File: config.mk
export PLATFORM = ihp-sg13g2
export DESIGN_NAME = debug_uart_serializer
export DESIGN_NICKNAME = d
export VERILOG_FILES = /design/src/rtl/debug_uart_pkg.sv /design/src/rtl/uart_tx_byte.sv /design/src/rtl/debug_uart_serializer.sv
export SDC_FILE = /design/constraint.sdc
export NUM_CORES = 1
export LEC_CHECK = 0
export ABC_AREA = 0
export BUFFER_PORTS_ARGS = -buffer_cell sg13g2_buf_4
export CORE_ASPECT_RATIO = 1.4
export CORE_UTILIZATION = 53
export CTS_BUF_LIST = sg13g2_buf_16
export DETAILED_ROUTE_END_ITERATION = 10
export PLACE_DENSITY = 0.89
export SETUP_SLACK_MARGIN = 0.2
export SLEW_MARGIN = 10
export SYNTH_ARGS = -nofsm -noshare
export SYNTH_HDL_FRONTEND = slang
export SYNTH_SLANG_ARGS = --single-unit
File: constraint.sdc
create_clock -name clk -period 2.9 [get_ports clk]
set_input_delay 0.145 -clock clk [delete_from_list [all_inputs] [get_ports clk]]
set_output_delay 0.145 -clock clk [all_outputs]
set_load 0.03 [all_outputs]
File: src/rtl/debug_uart_pkg.sv
// Shared constants and types for the debug UART snapshot serializer.
// Frame layout constants live here so the parent and the byte transmitter agree.
package debug_uart_pkg;

    localparam logic [7:0] SYNC0         = 8'hCA;
    localparam logic [7:0] SYNC1         = 8'hFE;
    localparam int         FRAME_BYTES   = 25;
    localparam int         IDLE_BITS     = 10;
    localparam int         BITS_PER_BYTE = 10;

    typedef logic [4:0] byte_idx_t;

    typedef enum logic {
        ST_SEND = 1'b0,
        ST_GAP  = 1'b1
    } frame_state_t;

endpackage

File: src/rtl/uart_tx_byte.sv
// 8N1 byte transmitter, LSB first, DIV clocks per bit.
// ready rises in the final stop-bit cycle so a byte offered then follows with no gap.
module uart_tx_byte
    import debug_uart_pkg::*;
#(
    parameter int DIV = 12
) (
    input  logic       clk,
    input  logic       rst_n,
    input  logic [7:0] data,
    input  logic       valid,
    output logic       ready,
    output logic       tx
);

    localparam int TW = $clog2(DIV);

    logic          busy;
    logic [TW-1:0] timer;
    logic [3:0]    bit_idx;
    logic [7:0]    shreg;
    logic          bit_end;
    logic          last_bit;

    assign bit_end  = (timer == TW'(DIV - 1));
    assign last_bit = (bit_idx == 4'(BITS_PER_BYTE - 1));
    assign ready    = !busy || (bit_end && last_bit);

    always_ff @(posedge clk or negedge rst_n) begin
        if (!rst_n) begin
            busy    <= 1'b0;
            timer   <= '0;
            bit_idx <= '0;
            shreg   <= '0;
            tx      <= 1'b1;
        end else if (valid && ready) begin
            busy    <= 1'b1;
            timer   <= '0;
            bit_idx <= '0;
            shreg   <= data;
            tx      <= 1'b0;
        end else if (busy) begin
            if (!bit_end) begin
                timer <= timer + TW'(1);
            end else if (last_bit) begin
                busy    <= 1'b0;
                timer   <= '0;
                bit_idx <= '0;
            end else begin
                // shifting in ones makes the tenth bit the stop bit for free
                timer   <= '0;
                bit_idx <= bit_idx + 4'd1;
                tx      <= shreg[0];
                shreg   <= {1'b1, shreg[7:1]};
            end
        end
    end

endmodule

File: src/rtl/debug_uart_serializer.sv
// Snapshots bring-up state once per frame and streams it as 25 gapless 8N1 bytes,
// followed by a fixed idle gap, forever.
//
//   state   | meaning
//   ST_SEND | offering byte byte_idx of the current frame to the transmitter
//   ST_GAP  | line idle between frames; gap_cnt counts down to the next frame
module debug_uart_serializer
    import debug_uart_pkg::*;
#(
    parameter int W   = 16,
    parameter int DIV = 12
) (
    input  logic                clk,
    input  logic                rst_n,
    output logic                tx_o,
    input  logic signed [W-1:0] adc0,
    input  logic signed [W-1:0] adc1,
    input  logic signed [W-1:0] adc2,
    input  logic signed [W-1:0] adc3,
    input  logic [7:0]          eeprom_mfg,
    input  logic [7:0]          eeprom_dev,
    input  logic [31:0]         eeprom_serial,
    input  logic [7:0]          jack,
    input  logic [7:0]          touch0,
    input  logic [7:0]          touch1,
    input  logic [7:0]          touch2,
    input  logic [7:0]          touch3,
    input  logic [7:0]          touch4,
    input  logic [7:0]          touch5,
    input  logic [7:0]          touch6,
    input  logic [7:0]          touch7
);

    // gap counting starts when the last byte is accepted, so it also covers that byte's 10 bits
    localparam int GAP_CYCLES = (IDLE_BITS + BITS_PER_BYTE) * DIV;
    localparam int GW         = $clog2(GAP_CYCLES);

    logic [W-1:0]  adc_raw   [4];
    logic [15:0]   adc_cvt   [4];
    logic [7:0]    touch_raw [8];

    frame_state_t  state;
    byte_idx_t     byte_idx;
    logic [GW-1:0] gap_cnt;
    logic [7:0]    snap_mfg;
    logic [7:0]    snap_dev;
    logic [31:0]   snap_serial;
    logic [7:0]    snap_jack;
    logic [7:0]    snap_touch [8];
    logic [15:0]   snap_adc   [4];

    logic [7:0]    tx_data;
    logic [2:0]    touch_sel;
    logic [2:0]    adc_sel;
    logic          valid;
    logic          ready;
    logic          accept;

    assign adc_raw[0]   = adc0;
    assign adc_raw[1]   = adc1;
    assign adc_raw[2]   = adc2;
    assign adc_raw[3]   = adc3;
    assign touch_raw[0] = touch0;
    assign touch_raw[1] = touch1;
    assign touch_raw[2] = touch2;
    assign touch_raw[3] = touch3;
    assign touch_raw[4] = touch4;
    assign touch_raw[5] = touch5;
    assign touch_raw[6] = touch6;
    assign touch_raw[7] = touch7;

    for (genvar i = 0; i < 4; i++) begin : g_adc
        if (W < 16) begin : g_ext
            assign adc_cvt[i] = {{(16 - W){adc_raw[i][W-1]}}, adc_raw[i]};
        end else if (W > 16) begin : g_trunc
            assign adc_cvt[i] = adc_raw[i][W-1 -: 16];
        end else begin : g_pass
            assign adc_cvt[i] = adc_raw[i];
        end
    end

    always_comb begin
        tx_data   = 8'h00;
        touch_sel = 3'(byte_idx - 5'd9);
        adc_sel   = 3'(byte_idx - 5'd17);
        case (byte_idx) inside
            5'd0:          tx_data = SYNC0;
            5'd1:          tx_data = SYNC1;
            5'd2:          tx_data = snap_mfg;
            5'd3:          tx_data = snap_dev;
            5'd4:          tx_data = snap_serial[31:24];
            5'd5:          tx_data = snap_serial[23:16];
            5'd6:          tx_data = snap_serial[15:8];
            5'd7:          tx_data = snap_serial[7:0];
            5'd8:          tx_data = snap_jack;
            [5'd9:5'd16]:  tx_data = snap_touch[touch_sel];
            [5'd17:5'd24]: tx_data = adc_sel[0] ? snap_adc[adc_sel[2:1]][7:0]
                                                : snap_adc[adc_sel[2:1]][15:8];
            default:       tx_data = 8'h00;
        endcase
    end

    assign valid  = (state == ST_SEND) || (gap_cnt == '0);
    assign accept = valid && ready;

    always_ff @(posedge clk or negedge rst_n) begin
        if (!rst_n) begin
            state       <= ST_SEND;
            byte_idx    <= '0;
            gap_cnt     <= '0;
            snap_mfg    <= '0;
            snap_dev    <= '0;
            snap_serial <= '0;
            snap_jack   <= '0;
            snap_touch  <= '{default: '0};
            snap_adc    <= '{default: '0};
        end else begin
            // the sync bytes never read the snapshot, so capturing on byte 0 keeps the frame coherent
            if (accept && byte_idx == '0) begin
                snap_mfg    <= eeprom_mfg;
                snap_dev    <= eeprom_dev;
                snap_serial <= eeprom_serial;
                snap_jack   <= jack;
                snap_touch  <= touch_raw;
                snap_adc    <= adc_cvt;
            end
            case (state)
                ST_SEND: begin
                    if (accept) begin
                        if (byte_idx == byte_idx_t'(FRAME_BYTES - 1)) begin
                            state    <= ST_GAP;
                            byte_idx <= '0;
                            gap_cnt  <= GW'(GAP_CYCLES - 1);
                        end else begin
                            byte_idx <= byte_idx + 5'd1;
                        end
                    end
                end
                ST_GAP: begin
                    if (gap_cnt != '0) begin
                        gap_cnt <= gap_cnt - GW'(1);
                    end else if (accept) begin
                        state    <= ST_SEND;
                        byte_idx <= byte_idx_t'(1);
                    end
                end
                default: state <= ST_SEND;
            endcase
        end
    end

    uart_tx_byte #(.DIV(DIV)) u_tx (
        .clk   (clk),
        .rst_n (rst_n),
        .data  (tx_data),
        .valid (valid),
        .ready (ready),
        .tx    (tx_o)
    );

endmodule

==> summary.md, run 1 <==
| Metric | Value |
|---|---|
| Status | completed |
| Multiplexer share of the synthesized area | 0.251 |
| Uppermost routed layer | Metal5 |
| Actual slew at the worst max-slew pin | 0.503 ns |
| TritonCTS buffer count | 32 |
| Synthesized flop and latch total | 216 |
| Core ar. | 0.0350 mm^2 |
| FF+latch area | 0.0106 mm^2 |
| Xor-xnor portion of the synthesized cell area | 0.00457 |
| Post-DRT Antenna Nets | 0 |
| Via count | 7037 |
| Crit path kind | reg -> reg |
| Sequential-to-total area share from yosys stat | 0.556 |
| Yosys top cell by area | dfrbpq_1 |
| # resized after CTS | 0 |
| Post-DR wirelength/cell | 36.4 um |
| Worst setup EP type | register |
| Post-synth top flop | dfrbpq_1 |
| GP Congestion | 0.554 |
| Post-synth cell types | 34 |
| Worst-path maximum fanout | 8 |
| Total Nets Final | 1220 |
| Detailed Route WL | 37600 um |
| Clock tree sinks | 216 |
| Largest net degree at the start of global routing | 9 |
| Initial antenna violation count | 0 |
| CTS tree | done |
| Share of layout cells above drive strength 1 | 0.219 |
| Max cap viols | 0 |
| Die W | 195 um |
| Simple-gate portion of the synthesized area | 0.0541 |
| DP HPWL | 29700 um |
| CP most frequent cell | buf_1 |
| Compound-Gate Fraction of Synth Area | 0.0671 |
| CP Data Arrival Time | 2.20 ns |
| Ys Warns | 1 |
| Final hold vios | 0 |
| First-pass GRT wire length | 56400 um |
| Setup bufs post-CTS | 0 |
| # setup viols final | 0 |
| Peak VDD IR | 0.00216 V |
| Clock skew | 0.00479 ns |
| Crit-path leading delay family | buffers and inverters |
| Pins Over Slew Limit | 0 |
| CP Buf/Inv Count | 4 |
| Post-CTS Hold Fix Bufs | 0 |
| Post-synth top cells | 216 x dfrbpq_1, 213 x mux2_1, 43 x o21ai_1 |
| Worst path max stage delay | 0.30 ns |
| Die area | 0.0506 mm^2 |
| Total track usage | 0.0968 |
| H-tree levels | 2 |
| RSZ-0062 raised after global routing | false |
| Crit path cell chain | or4_1 -> o21ai_1 -> and3_2 -> nand3_1 -> buf_2 -> buf_1 -> buf_1 -> buf_1 -> mux2_1 |
| Setup TNS | 0 ns |
| Min Clock Period, post-route | 2.08 ns |
| Mapped Area | 0.0190 mm^2 |
| Max-fanout violation count | 0 |
| Dpl cell area | 0.0213 mm^2 |
| Layout area overhead | 19.6% |
| DR iter-0 viols | 467 |
| Startpoint class of the critical path | register |
| Mapped Cells | 775 |
| CTS root buf | buf_16 |
| Number of global-route vias before repair | 7525 |
| I/O Pins | 187 |
| Finished layout cell area | 0.0228 mm^2 |
| Largest family of logic cells by synthesized area | multiplexers |
| Area of the multi-input gates | 0.00718 mm^2 |
| Starting Density | 0.544 |
| Syn Nets | 961 |
| Die Span Y | 259 um |
| Pre-CTS setup slack | 0.859 ns |
| DRC errors left | 0 |
| Site Rows | 58 |
| Count leader, synth | dfrbpq_1 |
| Peak Freq | 0.480 GHz |
| WL Metal2 | 20600 um |
| Fill cells | 1506 |
| Tap cells | 0 |
| Synth area leaders | dfrbpq_1 56%, mux2_1 20%, mux4_1 4.8%, buf_16 4.0%, a22oi_1 2.1% |
| Final worst slack | 0.818 ns |
| Clock slew seen by the registers of the worst setup and hold paths | 0.02 ns |
| Leak Pwr | 0.986 uW |
| Min-delay worst type | in -> reg |
| CTS Buffer Depth | 3 |
| Port Buffers | 186 |
| DR pass1 iterations | 4 |
| Grt total ovfl | 0 |
| Top cell type's share of synthesized area | 0.556 |
| Clock Latency Late Sink | 0.24 ns |
| Slew margin rel. | 0.799 |
| Avg Inst Size Synth | 24.6 um^2 |
| Tcrit/Tclk final | 0.718 |
| Ant diodes | 0 |
| Worst path required time | 3.02 ns |
| Metal4 wire length | 1510 um |
| Metal3 wire length | 15500 um |
| PD cells | 303 mW/mm^2 |
| Crit-path slowest cell | o21ai_1 |
| Drt via density | 6.81 |
## logic make-up after synthesis
logic type                Yosys count
and+or+nand+nor                   116
muxes                             237
xor gates and xnor gates            6
AOI/OAI and AO/OA                 122
buffers and inverters              78
DFF                               216
## sequential cells by signal, indices dropped and copies added (netlist names)
register,count
snap_dev,8
byte_idx,5
u_tx.busy,1
snap_jack,8
state,1
snap_adc,64
u_tx.bit_idx,4
gap_cnt,8
u_tx.shreg,8
snap_serial,32
snap_touch,64
snap_mfg,8
u_tx.timer,4
u_tx.tx,1
## where the power goes
part | internal [uW] | switching (uW)
clock network | 1650 | 829
registers | 4050 | 49.0
logic | 206 | 100
total | 5910 | 978
## layout by cell type (no fill, tap or decap), types with 12 or more instances in the layout
cell | synthesis | final
a21oi_1 | 20 | 20
a221oi_1 | 14 | 14
a22oi_1 | 37 | 37
and2_1 | 12 | 12
buf_1 | 27 | 98
buf_16 | 17 | 33
buf_4 | 8 | 186
dfrbpq_1 | 216 | 216
inv_1 | 16 | 16
mux2_1 | 213 | 213
mux4_1 | 24 | 24
nand2_1 | 29 | 29
nand2b_1 | 15 | 15
nor2_1 | 17 | 17
nor2b_1 | 14 | 14
o21ai_1 | 43 | 43
## stage by stage
stage                     cells  total power [uW]  hold slack [ns]  utilization
after global routing       1033              7030           0.0531        0.650
final                      1033              6890           0.0934        0.650
after CTS                  1033              6900           0.0628        0.650
after detailed placement   1000              4430            0.282        0.607
after global placement     1000              4430            0.271        0.607
after floorplan             775              4210            0.242            -
## routing by layer
layer,track usage,up-vias
Metal5,0,-
Metal4,0.00466,4
Metal3,0.141,205
Metal2,0.255,3285
Metal1,-,3543
## layout make-up
class                           instances  area share
Timing Repair Buffer                  287       0.151
Multi-Input combinational cell        481       0.315
Clock buffer                           33      0.0657
Inverter                               16     0.00382
Sequential cell                       216       0.465
## final timing paths
| path | from | end | slack, ns | cells past startpoint |
|---|---|---|---|---|
| min in group asynchronous | rst_n | gap_cnt[6] | 0.27 | 2 |
| max in group asynchronous | rst_n | snap_adc[3] | 1.84 | 5 |
| hold reg to reg | u_tx.shreg[1] | u_tx.shreg[1] | 0.29 | 2 |
| setup reg to reg | gap_cnt[0] | snap_adc[62] | 0.82 | 9 |
| setup / recovery | gap_cnt[0] | snap_adc[62] | 0.82 | 9 |
| hold / removal | touch7[3] | snap_touch[3] | 0.09 | 2 |
## worst reg2reg max path, stage delays in order, from the launching register on
cell and delay [ns]:
dfrbpq_1 0.22, or4_1 0.22, o21ai_1 0.30, and3_2 0.24, nand3_1 0.10, buf_2 0.17, buf_1 0.16, buf_1 0.17
buf_1 0.21, mux2_1 0.18
No activity file was read; power rests on OpenSTA's default activity.
==> run 2: changes to the inputs <==
--- a/config.mk
+++ b/config.mk
@@ -8,7 +8,7 @@
 export ABC_AREA = 0
 export BUFFER_PORTS_ARGS = -buffer_cell sg13g2_buf_4
 export CORE_ASPECT_RATIO = 1.4
-export CORE_UTILIZATION = 53
+export CORE_UTILIZATION = 51
 export CTS_BUF_LIST = sg13g2_buf_16
 export DETAILED_ROUTE_END_ITERATION = 10
 export PLACE_DENSITY = 0.89
==> constraint.sdc (replaced) <==
create_clock -name clk -period 1.9 [get_ports clk]
set_input_delay 0.095 -clock clk [delete_from_list [all_inputs] [get_ports clk]]
set_output_delay 0.095 -clock clk [all_outputs]
set_load 0.03 [all_outputs]
==> summary.md, run 2 (synthesized netlist as in run 1, its figures left out) <==
| Metric | Value |
|---|---|
| Status | completed |
| Pins Over Slew Limit | 0 |
| Final hold vios | 0 |
| Core ar. | 0.0369 mm^2 |
| PD cells | 457 mW/mm^2 |
| CTS Buffer Depth | 3 |
| Max cap viols | 0 |
| Tap cells | 0 |
| Clock tree sinks | 216 |
| Post-DR wirelength/cell | 36.7 um |
| Number of global-route vias before repair | 7432 |
| CP Data Arrival Time | 1.78 ns |
| Clock Latency Late Sink | 0.25 ns |
| First-pass GRT wire length | 57200 um |
| Port Buffers | 186 |
| Commonest non-fill, non-tap cell in the layout | dfrbpq_1 |
| Peak VDD IR | 0.00551 V |
| H-tree levels | 2 |
| Clock skew | 0.00515 ns |
| DR iter-0 viols | 626 |
| Initial antenna violation count | 0 |
| Total Nets Final | 1241 |
| DR pass1 iterations | 5 |
| Die area | 0.0523 mm^2 |
| Die Span Y | 264 um |
| Max-fanout violation count | 0 |
| Grt total ovfl | 0 |
| Peak Freq | 0.604 GHz |
| Worst path required time | 2.02 ns |
| Post-DRT Antenna Nets | 0 |
| Design Power | 10500 uW |
| Top flop regs | snap_adc: 64 flops, snap_touch: 64 flops, snap_serial: 32 flops |
| Min Clock Period, post-route | 1.65 ns |
| CTS root buf | buf_16 |
| Largest net degree at the start of global routing | 9 |
| Most frequent cells in the layout | 215 x dfrbpq_1, 213 x mux2_1, 196 x buf_4 |
| I/O Pins | 187 |
| TritonCTS buffer count | 32 |
| Layout area overhead | 20.9% |
| Min-delay worst type | in -> reg |
| # setup viols final | 0 |
| Ant diodes | 0 |
| Post-CTS Hold Fix Bufs | 0 |
| Total track usage | 0.0963 |
| DRC errors left | 0 |
| Die W | 198 um |
| Share of layout cells above drive strength 1 | 0.240 |
| Worst setup EP type | register |
| GP Congestion | 0.557 |
| Worst-path maximum fanout | 8 |
| Setup TNS | 0 ns |
| Clock slew seen by the registers of the worst setup and hold paths | 0.02 ns |
| RSZ-0062 raised after global routing | false |
| Tcrit/Tclk final | 0.871 |
| Site Rows | 60 |
| DP HPWL | 29900 um |
| Startpoint class of the critical path | register |
| Detailed Route WL | 38700 um |
| Actual slew at the worst max-slew pin | 0.476 ns |
| Starting Density | 0.516 |
| Via count | 7209 |
| Slew margin rel. | 0.810 |
| Crit path kind | reg -> reg |
| Drt via density | 6.84 |
| CTS tree | done |
| Leak Pwr | 1.10 uW |
run 2: cell count changes in the layout (fill, tap and decap cells not counted):
cell / previous run / this run
dfrbpq_2: 0 / 1
nor2b_1: 14 / 13
dfrbpq_1: 216 / 215
buf_1: 98 / 94
buf_2: 3 / 18
buf_4: 186 / 196
nor2b_2: 1 / 2
run 2: final cells by class:
class / instances / area [um^2]
fillers: 1575 / 13900
flip-flops and latches: 216 / 10600
multi-input cells: 481 / 7180
repair buffers: 308 / 3690
clock buffers: 33 / 1500
inverters: 16 / 87.1
run 2: worst max-delay path, cell delays in order (launching register included):
cell and delay (ns):
dfrbpq_1 0.22, or4_1 0.23, o21ai_1 0.12, and3_2 0.18
nand3_1 0.11, buf_1 0.12, buf_1 0.17, buf_1 0.20
mux2_1 0.18
run 2: final timing paths:
| check | start | end | slack, ns | cells past startpoint |
|---|---|---|---|---|
| max reg2reg | gap_cnt[0] | snap_mfg[7] | 0.25 | 8 |
| max in group asynchronous | rst_n | snap_touch[0] | 1.09 | 4 |
| min in group asynchronous | rst_n | snap_dev[7] | 0.08 | 1 |
| min | eeprom_serial[29] | snap_serial[29] | 0.04 | 2 |
| max | gap_cnt[0] | snap_mfg[7] | 0.25 | 8 |
| min reg2reg | u_tx.shreg[1] | u_tx.shreg[1] | 0.28 | 2 |
run 2: per-layer routing:
layer   vias up  GRT usage  wire [um]  part of all wire
Metal1     3598          -          -                 -
Metal2     3315      0.255      21000              0.54
Metal3      285      0.138      15600              0.40
Metal4       11    0.00574       2070             0.054
Metal5        -          0         45            0.0012
run 2: report_power, final:
part / internal, uW / switching [uW]
Combinational: 316 / 159
Clock: 2520 / 1270
Sequential: 6190 / 73.2
Total: 9030 / 1500
run 2: what timing repair did:
item | in CTS | in global routing
setup endpoints to repair | 2 | 50
pin swaps | 1 | 3
resized for setup | 2 | 7
setup buffers | 0 | 10
gates cloned | 0 | 0
run 2: through the flow:
step	hold WS, ns	setup WS, ns	instances	utilization	area, um^2
6_report	0.0402	0.245	1054	0.624	23000
4_1_cts	0.0154	0.198	1044	0.622	22900
3_5_place_dp	0.276	0.226	1011	0.581	21400
2_1_floorplan	0.192	0.425	775	-	19000
5_1_grt	0.00628	0.182	1054	0.624	23000
3_3_place_gp	0.273	0.244	1011	0.581	21400
==> run 3: changes to the inputs <==
--- a/config.mk
+++ b/config.mk
@@ -12,7 +12,7 @@
 export CTS_BUF_LIST = sg13g2_buf_16
 export DETAILED_ROUTE_END_ITERATION = 10
 export PLACE_DENSITY = 0.89
-export SETUP_SLACK_MARGIN = 0.2
+export SETUP_SLACK_MARGIN = 0.3
 export SLEW_MARGIN = 10
 export SYNTH_ARGS = -nofsm -noshare
 export SYNTH_HDL_FRONTEND = slang
==> summary.md, run 3 (synthesized netlist as in run 1, its figures left out) <==
| Metric | Value |
|---|---|
| Hold Startpoint | eeprom_serial[29] |
| Port Buffers | 186 |
| Metal4 wire length | 2160 um |
| Post-route core utilization | 0.630 |
| Clock slew seen by the registers of the worst setup and hold paths | 0.03 ns |
| Pins Over Slew Limit | 0 |
| Most frequent cells in the layout | 213 x mux2_1, 210 x dfrbpq_1, 203 x buf_4 |
| Worst setup EP type | register |
| Max cap viols | 0 |
| Share of layout cells above drive strength 1 | 0.266 |
| Status | completed |
| DR iter-0 viols | 646 |
| Actual slew at the worst max-slew pin | 0.332 ns |
| Design Power | 10500 uW |
| Metal3 wire length | 15700 um |
| Number of global-route vias before repair | 7455 |
| Grt total ovfl | 0 |
| Min Clock Period, post-route | 1.56 ns |
| Tcrit/Tclk final | 0.824 |
| WL Metal2 | 21200 um |
| First-pass GRT wire length | 57500 um |
| Startpoint class of the critical path | register |
| Placed cell count | 1011 |
| Die area | 0.0523 mm^2 |
| CTS Buffer Depth | 3 |
| Post-DRT Antenna Nets | 0 |
| Drt via density | 6.92 |
| Largest net degree at the start of global routing | 9 |
| Detailed Route WL | 39100 um |
| I/O Pins | 187 |
| Leak Pwr | 1.10 uW |
| Worst setup path start | gap_cnt[0] |
| Ant diodes | 0 |
| CP Data Arrival Time | 1.69 ns |
| Finished layout cell area | 0.0233 mm^2 |
| Crit path cell chain | or4_1 -> o21ai_1 -> and3_2 -> nand3_1 -> buf_2 -> buf_8 -> buf_8 -> buf_2 -> mux2_1 |
| CTS tree | done |
| Worst-path maximum fanout | 8 |
| Worst path required time | 2.02 ns |
| Top flop regs | snap_adc: 64 flops, snap_touch: 64 flops, snap_serial: 32 flops |
| Commonest non-fill, non-tap cell in the layout | mux2_1 |
| Max-fanout violation count | 0 |
| Via count | 7283 |
| Layout area overhead | 22.1% |
| Post-DR wirelength/cell | 37.1 um |
| Starting Density | 0.516 |
| Core ar. | 0.0369 mm^2 |
| Final hold vios | 0 |
| Total Nets Final | 1239 |
| Crit-path leading delay family | simple AND/OR/NAND/NOR gates |
| Setup TNS | 0 ns |
| GP Congestion | 0.557 |
| PD cells | 453 mW/mm^2 |
| RSZ-0062 raised after global routing | true |
| Peak Freq | 0.639 GHz |
| Clock Latency Late Sink | 0.24 ns |
| Crit-path slowest cell | or4_1 |
| Initial antenna violation count | 0 |
| TritonCTS buffer count | 32 |
| Site Rows | 60 |
| H-tree levels | 2 |
| Tap cells | 0 |
| Die W | 198 um |
| DP HPWL | 29900 um |
| DRC errors left | 0 |
| Total track usage | 0.0969 |
| CTS root buf | buf_16 |
| Dpl cell area | 0.0214 mm^2 |
| Fill cells | 1543 |
| Non-Filler Instances | 1052 |
| Clock tree sinks | 216 |
| Clock skew | 0.00429 ns |
| Peak VDD IR | 0.00702 V |
| CP Buf/Inv Count | 4 |
| Worst path max stage delay | 0.22 ns |
| R2r startpoint | gap_cnt[0] |
| Crit path kind | reg -> reg |
| DR pass1 iterations | 5 |
| # setup viols final | 0 |
| Min-delay worst type | in -> reg |
| Die Span Y | 264 um |
| Slew margin rel. | 0.868 |
run 3: path summary, 6_finish.rpt:
path	endpoint	slack (ns)	cells after the start
max in group asynchronous	snap_adc[55]	1.09	4
worst max-delay path	snap_touch[32]	0.34	9
min in group asynchronous	snap_dev[7]	0.09	1
worst min-delay path	snap_serial[29]	0.04	2
worst min register to register	u_tx.shreg[1]	0.28	2
worst max register to register	snap_touch[32]	0.34	9
run 3: layout make-up:
class	count	area, um^2	share of cell area
multi-input combinational	481	7180	0.309
timing repair buffer	306	3900	0.168
clock buffer	33	1500	0.0644
inverter	16	87.1	0.00374
sequential	216	10600	0.455
run 3: power breakdown:
part / switching, uW / internal, uW / total, uW
Sequential: 73.4 / 6190 / 6260
Clock: 1270 / 2520 / 3800
Combinational: 160 / 316 / 476
Total: 1500 / 9030 / 10500
run 3: metrics by stage:
step | setup WS, ns | hold WS, ns
global route | 0.279 | 0.00628
global placement | 0.244 | 0.273
floorplan | 0.425 | 0.192
CTS | 0.271 | 0.0154
finish | 0.335 | 0.0421
detailed placement | 0.226 | 0.276
run 3: per-layer routing:
metal,track usage,share of wire,up-vias
Metal5,0,0.00044,-
Metal4,0.00574,0.055,4
Metal3,0.138,0.40,301
Metal2,0.257,0.54,3378
Metal1,-,-,3600
run 3: repair_timing:
action,4_1_cts,5_1_grt
endpoints found under the setup margin,54,155
gates resized for setup,7,54
setup buffers,5,3
pin swaps,2,5
hold buffers,0,0
